===== config.mk =====
export PLATFORM = ihp-sg13g2
export DESIGN_NAME = wb_cmd_master
export DESIGN_NICKNAME = d
export VERILOG_FILES = /design/src/rtl/wb_cmd_pkg.sv /design/src/rtl/wb_cmd_master.sv
export SDC_FILE = /design/constraint.sdc
export NUM_CORES = 1
export LEC_CHECK = 0
export BUFFER_PORTS_ARGS = -buffer_cell sg13g2_buf_2
export CAP_MARGIN = 15
export CORE_MARGIN = 24
export CORE_UTILIZATION = 39
export CTS_CLUSTER_DIAMETER = 80
export DETAILED_ROUTE_END_ITERATION = 10
export PLACE_DENSITY_LB_ADDON = 0.08
export SLEW_MARGIN = 25
export SYNTH_ARGS = -nofsm -noshare
export SYNTH_HDL_FRONTEND = slang
export SYNTH_SLANG_ARGS = --single-unit

===== constraint.sdc =====
create_clock -name clk -period 1.95 [get_ports clk]
set_input_delay 0.585 -clock clk [delete_from_list [all_inputs] [get_ports clk]]
set_output_delay 0.585 -clock clk [all_outputs]
set_load 0.05 [all_outputs]

===== src/rtl/wb_cmd_pkg.sv =====
`default_nettype none
// ============================================================================
// Module   : wb_cmd_pkg
// Purpose  : Opcodes, response codes and FSM encodings for wb_cmd_master.
// Revision : 1.0  initial release
// ============================================================================
package wb_cmd_pkg;

    localparam logic [1:0] CMD_SETADDR = 2'b00;
    localparam logic [1:0] CMD_WRITE   = 2'b01;
    localparam logic [1:0] CMD_READ    = 2'b10;
    localparam logic [1:0] CMD_RSVD    = 2'b11;

    localparam logic [1:0] RSP_ADDR    = 2'b00;
    localparam logic [1:0] RSP_WACK    = 2'b01;
    localparam logic [1:0] RSP_RDATA   = 2'b10;
    localparam logic [1:0] RSP_ERR     = 2'b11;

    localparam logic [1:0] ST_IDLE     = 2'd0;
    localparam logic [1:0] ST_REQ      = 2'd1;
    localparam logic [1:0] ST_WAIT     = 2'd2;

endpackage
`default_nettype wire


===== src/rtl/wb_cmd_master.sv =====
`default_nettype none
// ============================================================================
// Module   : wb_cmd_master
// Purpose  : Executes 34-bit command words as single pipelined Wishbone
//            transactions and returns one response word per command.
// Revision : 1.0  initial release
// ============================================================================
module wb_cmd_master
    import wb_cmd_pkg::*;
#(
    parameter int TIMEOUT = 1023,
    parameter int TW      = 10
) (
    input  logic        clk,
    input  logic        reset,
    input  logic        cmd_stb,
    input  logic [33:0] cmd_word,
    output logic        cmd_busy,
    output logic        rsp_stb,
    output logic [33:0] rsp_word,
    output logic        wb_cyc,
    output logic        wb_stb,
    output logic        wb_we,
    output logic [29:0] wb_addr,
    output logic [31:0] wb_data_o,
    output logic [3:0]  wb_sel,
    input  logic        wb_stall,
    input  logic        wb_ack,
    input  logic        wb_err,
    input  logic [31:0] wb_data_i
);

    localparam logic [TW-1:0] c_TIMEOUT = TW'(TIMEOUT);

    logic [1:0]    r_state_q,    w_state_d;
    logic [29:0]   r_addr_q,     w_addr_d;
    logic          r_inc_q,      w_inc_d;
    logic [TW-1:0] r_timer_q,    w_timer_d;
    logic          r_cyc_q,      w_cyc_d;
    logic          r_stb_q,      w_stb_d;
    logic          r_we_q,       w_we_d;
    logic [29:0]   r_wb_addr_q,  w_wb_addr_d;
    logic [31:0]   r_wdata_q,    w_wdata_d;
    logic [3:0]    r_sel_q,      w_sel_d;
    logic          r_rsp_stb_q,  w_rsp_stb_d;
    logic [33:0]   r_rsp_word_q, w_rsp_word_d;

    logic [1:0]    w_op;
    logic [31:0]   w_payload;
    logic          w_done;
    logic          w_ok;

    assign w_op      = cmd_word[33:32];
    assign w_payload = cmd_word[31:0];

    always_comb begin
        w_state_d    = r_state_q;
        w_addr_d     = r_addr_q;
        w_inc_d      = r_inc_q;
        w_timer_d    = r_timer_q;
        w_cyc_d      = r_cyc_q;
        w_stb_d      = r_stb_q;
        w_we_d       = r_we_q;
        w_wb_addr_d  = r_wb_addr_q;
        w_wdata_d    = r_wdata_q;
        w_sel_d      = r_sel_q;
        w_rsp_stb_d  = 1'b0;
        w_rsp_word_d = r_rsp_word_q;
        w_done       = 1'b0;
        w_ok         = wb_ack & ~wb_err;

        case (r_state_q)
            ST_IDLE: begin
                if (cmd_stb) begin
                    case (w_op)
                        CMD_SETADDR: begin
                            w_addr_d     = w_payload[31:2];
                            w_inc_d      = w_payload[0];
                            w_rsp_stb_d  = 1'b1;
                            w_rsp_word_d = {RSP_ADDR, w_payload[31:2], 1'b0, w_payload[0]};
                        end
                        CMD_WRITE, CMD_READ: begin
                            w_state_d   = ST_REQ;
                            w_cyc_d     = 1'b1;
                            w_stb_d     = 1'b1;
                            w_we_d      = (w_op == CMD_WRITE);
                            w_wb_addr_d = r_addr_q;
                            w_sel_d     = 4'hF;
                            if (w_op == CMD_WRITE) begin
                                w_wdata_d = w_payload;
                            end
                        end
                        default: begin
                            w_rsp_stb_d  = 1'b1;
                            w_rsp_word_d = {RSP_ERR, r_addr_q, 2'b00};
                        end
                    endcase
                end
            end
            ST_REQ: begin
                // An ack/err arriving in the accepting cycle completes at once.
                if (!wb_stall) begin
                    w_stb_d   = 1'b0;
                    w_timer_d = '0;
                    w_state_d = ST_WAIT;
                    w_done    = wb_ack | wb_err;
                end
            end
            ST_WAIT: begin
                w_done = wb_ack | wb_err | (r_timer_q == c_TIMEOUT);
                if (!w_done) begin
                    w_timer_d = r_timer_q + TW'(1);
                end
            end
            default: begin
                w_state_d = ST_IDLE;
                w_cyc_d   = 1'b0;
                w_stb_d   = 1'b0;
            end
        endcase

        if (w_done) begin
            w_state_d   = ST_IDLE;
            w_cyc_d     = 1'b0;
            w_stb_d     = 1'b0;
            w_sel_d     = 4'h0;
            w_rsp_stb_d = 1'b1;
            if (w_ok) begin
                w_rsp_word_d = r_we_q ? {RSP_WACK, r_wb_addr_q, 2'b00}
                                      : {RSP_RDATA, wb_data_i};
                if (r_inc_q) begin
                    w_addr_d = r_addr_q + 30'd1;
                end
            end else begin
                w_rsp_word_d = {RSP_ERR, r_wb_addr_q, 2'b00};
            end
        end
    end

    always_ff @(posedge clk) begin
        if (reset) begin
            r_state_q    <= ST_IDLE;
            r_addr_q     <= '0;
            r_inc_q      <= 1'b0;
            r_timer_q    <= '0;
            r_cyc_q      <= 1'b0;
            r_stb_q      <= 1'b0;
            r_we_q       <= 1'b0;
            r_wb_addr_q  <= '0;
            r_wdata_q    <= '0;
            r_sel_q      <= '0;
            r_rsp_stb_q  <= 1'b0;
            r_rsp_word_q <= '0;
        end else begin
            r_state_q    <= w_state_d;
            r_addr_q     <= w_addr_d;
            r_inc_q      <= w_inc_d;
            r_timer_q    <= w_timer_d;
            r_cyc_q      <= w_cyc_d;
            r_stb_q      <= w_stb_d;
            r_we_q       <= w_we_d;
            r_wb_addr_q  <= w_wb_addr_d;
            r_wdata_q    <= w_wdata_d;
            r_sel_q      <= w_sel_d;
            r_rsp_stb_q  <= w_rsp_stb_d;
            r_rsp_word_q <= w_rsp_word_d;
        end
    end

    assign cmd_busy  = (r_state_q != ST_IDLE);
    assign rsp_stb   = r_rsp_stb_q;
    assign rsp_word  = r_rsp_word_q;
    assign wb_cyc    = r_cyc_q;
    assign wb_stb    = r_stb_q;
    assign wb_we     = r_we_q;
    assign wb_addr   = r_wb_addr_q;
    assign wb_data_o = r_wdata_q;
    assign wb_sel    = r_sel_q;

endmodule
`default_nettype wire


==> metrics.txt, run 1 <==
core region area approximately 35000 µm²; largest net degree at the start of global routing 17; syn_area_per_cell about 16 µm²; Residual DRC 0; antenna violations before repair 0; mux cell area share after synthesis under 10%; CTS buffer count a little under 50; Filler cells around 2.1k; initial core utilization around 40%; launch point of the worst hold path r_timer_q[9]$_SDFFE_PP0P_; RSZ-0062 raised after global routing false; final max-slew violation count 0; critical path's largest stage delay a little under 0.3 ns; Pleak about 1100 nW; reg2reg start r_addr_q[1]$_SDFF_PP0_; Worst Path Max Fanout 8; Nets ~1.3k; I/O pin count approximately 180; critical path endpoint category flip-flop; synthesis-to-layout area growth 31.3%; measured slew at the worst slew-check pin 0.367 ns; Finished Layout Cells around 1.3k; Yosys cell types 31; tap cells 0; Hold Violations, Final 0; vias in the first global route between 7k and 8k; Die Wd 238 µm; Reg area 7010 µm²; Final ANT Viol Nets 0; worst skew pair latency between 0.3 and 0.4 ns; Hold Buf Count CTS 0; diode count 0; CTS Sinks around 140; largest area contributor in the netlist dfrbpq_1; placed insts ~1.2k; Post-Syn Instances between 800 and 900; final wirelength between 30000 and 40000 µm; post-CTS setup buffer count 0; Metal3 routed WL 17600 µm; Layout Skew ~0.0079 ns; fmax approximately 600 MHz; post-DP HPWL 29100 µm; Crit path buffers/inverters 1; Crit-path slowest cell and4_1; terminus of the critical flop-to-flop path r_addr_q[19]$_SDFF_PP0_; depth of the worst hold-timing path 2; setup slack, reg-to-reg ~0.28 ns; DR WL/cell roughly 29 µm; Final period util a little under nine tenths; PortBufs around 180; GRT Resource Usage Total between 8 and 9%; GR Overflow Total 0; area of the multi-input gates 6140 µm²; top cell type's share of synthesized area 50.0%; crit-path leading delay family simple AND/OR/NAND/NOR gates; Max H-tree Level 5; Worst Hold Class flip-flop to flip-flop; reg2reg path depth 7; Critical Path RT approximately 2.2 ns; Netlist Area Pre-Place approximately 14000 µm²; list of most frequent post-synthesis cells 186 x nand2_1, 143 x dfrbpq_1, 132 x a21oi_1; worst vdd rail ir drop between 10000 and 15000 µV; Placement Setup Slack about 0.04 ns; most numerous cell in the Yosys netlist nand2_1; max-fanout violation count 1; Syn. warnings 1; routed vias slightly above 7k; root cell of the clock tree buf_8; crit path time final 1.67 ns; share of post-route cells with drive strength above 1 a little over a fifth; Tot Pwr approximately 8.4 mW; drt first pass iters 4; die extent in y 238 µm; synth top area cells dfrbpq_1 50%, nand2_1 9.6%, a21oi_1 8.6%, mux2_1 7.1%, a22oi_1 3.3%; Resized cells post-CTS 0; worst path cell trace nand4_1, nor3_2, and4_1, buf_1, nand2b_1, nand3_1, a21oi_1; WL Metal2 ~19000 µm; worst-case clock buffer depth 3; status finished, violations left; Die Footprint about 56000 µm²; clock-pin slew on the worst setup and hold paths around 0.030 ns; first-pass GRT wire length about 54000 µm; gpl congestion 0.530; Power Dens Cells 459 nW/µm²; hold endpoint r_timer_q[9]$_SDFFE_PP0P_; main combinational cell family by area after synthesis simple AND/OR/NAND/NOR gates; Setup Viol. Count Final 0; Top FF cell, synth dfrbpq_1; Simple-Gate Fraction of Synth Area 20.0%; failing checks max-fanout violations; routed length on Metal4 ~340 µm; 1st-iter DRT viols roughly 310; Site Rows 49; max-cap viol count 0; startpoint class of the critical path flip-flop; Finished Cell Area 18400 µm²; Max-slew headroom 85.4%; WP data arrival between 1.5 and 2 ns; CTS tree built; DP Area between 15000 and 20000 µm²; Crit Path Class flip-flop to flip-flop; vias per cell ~5.6; Seq/Total Area, Yosys ~50%; post-synthesis register bit count between 100 and 150; XOR/XNOR Fraction of Synth Area less than 1%; final worst slack ~0.28 ns; post-synthesis compound-gate area fraction 16.6%; Sum Neg Setup Slack 0 ns
==> worst register-to-register path: stages (launching register included) <==
cell	delay, ns
dfrbpq_1	0.26
nand4_1	0.28
nor3_2	0.28
and4_1	0.29
buf_1	0.21
nand2b_1	0.10
nand3_1	0.07
a21oi_1	0.07
==> per-stage QoR <==
stage	hold WS, ns	utilization (%)
2_1_floorplan	0.260	-
3_3_place_gp	0.277	48.0
3_5_place_dp	0.277	48.0
4_1_cts	0.285	52.5
5_1_grt	0.290	52.5
6_report	0.281	52.5
==> area by class of cell <==
| cell class | count | area share, % |
|---|---|---|
| Clock buffer | 49 | 8.18 |
| Clock inverter | 15 | 0.444 |
| Inverter | 12 | 0.355 |
| Multi-Input combinational cell | 634 | 33.4 |
| Sequential cell | 143 | 38.1 |
| Tie cell | 143 | 5.64 |
| Timing Repair Buffer | 275 | 13.9 |
==> registers in the layout (all words and copies together) (netlist names) <==
signal,cells
r_timer_q,10
wb_stb,1
wb_cyc,1
r_addr_q,30
r_state_q,1
wb_data_o,32
rsp_stb,1
r_inc_q,1
wb_sel,1
wb_we,1
rsp_word,34
wb_addr,30
==> metal layers <==
metal   vias to the layer above  global-route usage (%)  part of all wire [%]
Metal5                        -                       0                     0
Metal4                        0                       0                  0.93
Metal3                       66                    14.9                    48
Metal2                     3281                    19.8                    51
Metal1                     3792                       -                     -
==> power breakdown <==
part | total (mW) | internal, mW | switching [mW]
Combinational | 0.742 | 0.262 | 0.480
Sequential | 4.15 | 4.10 | 0.0488
Clock | 3.55 | 2.45 | 1.09
==> logic make-up (layout without fill, tap and decap cells) <==
kind of cell           after synthesis  in the layout
XOR/XNOR                             1              1
AO/OA/AOI/OAI                      235            235
multiplexers                        55             55
flip-flops                         143            143
AND/OR/NAND/NOR                    343            343
other                                1            143
buffers and inverters               95            351
==> how the worst max path moves through the flow <==
stage / startpoint / end / slack (ns) / cells past startpoint
3_5_place_dp: wb_ack / r_addr_q[19]$_SDFF_PP0_ / 0.04 / 8
3_3_place_gp: cmd_stb / r_addr_q[14]$_SDFF_PP0_ / 0.1 / 8
4_1_cts: wb_stb$_SDFFE_PP0P_ / cmd_busy / 0.28 / 3
6_report: r_addr_q[1]$_SDFF_PP0_ / r_addr_q[19]$_SDFF_PP0_ / 0.28 / 7
2_1_floorplan: wb_ack / rsp_word[5]$_SDFFE_PP0P_ / 0.29 / 7
5_1_grt: r_addr_q[1]$_SDFF_PP0_ / r_addr_q[19]$_SDFF_PP0_ / 0.14 / 7
==> layout by cell type, fill, tap and decap left out, types with 4 or more instances in the layout <==
master	count
mux2_1	55
nand3_1	19
or2_1	4
nor2b_1	12
and4_1	8
dfrbpq_1	143
buf_16	16
buf_8	42
nand4_1	9
a21o_1	8
inv_1	27
tiehi	143
buf_2	197
buf_4	7
o21ai_1	35
a22oi_1	43
nor2_1	53
a21oi_1	132
buf_1	62
nor3_1	21
nand3b_1	7
and2_1	12
a221oi_1	15
nand2_1	186
No activity file was read; power rests on OpenSTA's default activity.
==> run 2: changes to the inputs <==
--- a/config.mk
+++ b/config.mk
@@ -7,6 +7,7 @@
 export LEC_CHECK = 0
 export BUFFER_PORTS_ARGS = -buffer_cell sg13g2_buf_2
 export CAP_MARGIN = 15
+export CORE_ASPECT_RATIO = 0.6
 export CORE_MARGIN = 24
 export CORE_UTILIZATION = 39
 export CTS_CLUSTER_DIAMETER = 80
==> run 2 against run 1 <==
  * The run still ends with max-fanout violations unresolved
  * Design area is 0.64% higher
  * Largest cell class unchanged
  * Combinational power is 0.5% higher
  * First-iteration DRC count is 15% lower
  * Core utilization is 0.24 points higher
  * Critical path depth stayed put
  * Worst setup slack worse by 0.046 ns
  * Power hardly changed
  * Non-clock buffer count is 13 higher
  * Wire length hardly changed
==> metrics.txt, run 2 (synthesis gave the netlist of run 1 again) <==
fmax 581 MHz (-2.7%); clock-pin slew on the worst setup and hold paths 0.02 ns (about the same); CTS Sinks 143 (unchanged); final wirelength 36500 µm (about the same); crit path time final 1.72 ns (+0.0459 ns); commonest non-fill, non-tap cell in the layout buf_2; antenna violations before repair 0 (unchanged); GRT Resource Usage Total 8.43% (-0.10 points); terminus of the critical flop-to-flop path r_addr_q[21]$_SDFF_PP0_; worst skew pair latency 0.37 ns (about the same); core region area 35100 µm² (+0.19%); Tot Pwr 8.45 mW (about the same); Hold Buf Count CTS 0 (unchanged); Crit-path slowest cell nor3_2; share of post-route cells with drive strength above 1 20.7% (-0.29 points); tap cells 0 (unchanged); I/O pin count 177 (unchanged); Critical Path RT 2.19 ns (about the same); most frequent cells in the layout 193 x buf_2, 186 x nand2_1, 143 x dfrbpq_1, 143 x tiehi, 132 x a21oi_1; max-fanout violation count 1 (unchanged); largest net degree at the start of global routing 17 (unchanged); worst vdd rail ir drop 25200 µV (+110%); Hold Violations, Final 0 (unchanged); GR Overflow Total 0 (unchanged); hold endpoint wb_data_o[13]$_SDFFE_PP0P_; vias per cell 5.60 (-0.25%); Crit Path Class flip-flop to flip-flop; initial core utilization 39.9% (-0.074 points); post-DP HPWL 29000 µm (-0.23%); critical path's largest stage delay 0.34 ns (+0.05 ns); Site Rows 38 (-22%); Nets 1343 (+0.98%); post-CTS setup buffer count 0 (unchanged); failing checks max-fanout violations; Final period util 88.2% (+2.4 points); worst-case clock buffer depth 3 (unchanged); launch point of the worst hold path wb_data_o[13]$_SDFFE_PP0P_; reg2reg path depth 7 (unchanged); root cell of the clock tree buf_8; Resized cells post-CTS 0 (unchanged); DR WL/cell 28.5 µm (-1.1%); Die Wd 293 µm (+23%); 1st-iter DRT viols 261 (-15%); Pleak 1130 nW (+0.16%); Crit path buffers/inverters 1 (unchanged); drt first pass iters 4 (unchanged); RSZ-0062 raised after global routing false; setup slack, reg-to-reg 0.23 ns (-0.05 ns); diode count 0 (unchanged); Layout Skew 0.00491 ns (-0.00297 ns); critical path endpoint category flip-flop; status finished, violations left; die extent in y 195 µm (-18%); reg2reg start r_addr_q[1]$_SDFF_PP0_; worst path cell trace nand4_1, nor3_2, and4_1, buf_2, and2_1, a22oi_1, a21oi_1; PortBufs 176 (unchanged); startpoint class of the critical path flip-flop; depth of the worst hold-timing path 2 (unchanged); Max-slew headroom 86.9% (+1.6 points); gpl congestion 0.523 (-1.4%); measured slew at the worst slew-check pin 0.328 ns (-0.0390 ns); CTS buffer count 49 (unchanged); max-cap viol count 0 (unchanged); Residual DRC 0 (unchanged); WP data arrival 1.96 ns (+0.04 ns); Power Dens Cells 457 nW/µm² (-0.54%); crit-path leading delay family simple AND/OR/NAND/NOR gates; Critical Path Start r_addr_q[1]$_SDFF_PP0_; Max H-tree Level 5 (unchanged); routed vias 7194 (+0.77%); Sum Neg Setup Slack 0 ns (unchanged); Worst Path Max Fanout 8 (unchanged); vias in the first global route 7659 (+0.67%); final max-slew violation count 0 (unchanged); Final ANT Viol Nets 0 (unchanged); max reg flops 34 (unchanged); Setup Viol. Count Final 0 (unchanged); CTS tree built; Worst Hold Class flip-flop to flip-flop; first-pass GRT wire length 55000 µm (+1.4%); synthesis-to-layout area growth 32.1%; Die Footprint 57000 µm² (+1.1%)
-- run 2: worst reg2reg max path, stage delays in order (launching register included) --
cell and delay (ns):
dfrbpq_1 0.25, nand4_1 0.24, nor3_2 0.34, and4_1 0.33, buf_2 0.16, and2_1 0.11, a22oi_1 0.06, a21oi_1 0.10
-- run 2: worst max-delay path by stage --
stage | end | depth (start not counted)
2_1_floorplan | rsp_word[5]$_SDFFE_PP0P_ | 7
3_3_place_gp | r_addr_q[22]$_SDFF_PP0_ | 8
3_5_place_dp | rsp_word[8]$_SDFFE_PP0P_ | 8
4_1_cts | cmd_busy | 3
5_1_grt | cmd_busy | 3
6_report | r_addr_q[21]$_SDFF_PP0_ | 7
-- run 2: area by class of cell --
type	count	area (µm²)
Fill cell	2062	16600
Tie cell	143	1040
Clock inverter	15	81.6
Inverter	12	65.3
Timing Repair Buffer	288	2670
Multi-Input combinational cell	634	6140
Sequential cell	143	7010
Clock buffer	49	1500
-- run 2: per-stage QoR --
step | std cells | setup slack, ns | util [%] | area, µm² | hold slack [ns]
floorplan | 1015 | 0.294 | - | 15000 | 0.260
global placement | 1220 | 0.124 | 48.2 | 16900 | 0.282
detailed placement | 1220 | 0.0764 | 48.2 | 16900 | 0.282
CTS | 1284 | 0.256 | 52.7 | 18500 | 0.291
global route | 1284 | 0.153 | 52.7 | 18500 | 0.308
finish | 1284 | 0.230 | 52.7 | 18500 | 0.289
-- run 2: layer usage --
metal   wire [µm]  global-route usage [%]  up-vias
Metal3      17500                    14.9       95
Metal4        556                       0        7
Metal2      18400                    19.2     3264
Metal1          -                       -     3828
Metal5         61                       0        -
-- run 2: power by group --
part	switching, mW	total (mW)	internal [mW]
clock network	1.10	3.55	2.45
logic	0.482	0.746	0.264
registers	0.0488	4.15	4.10
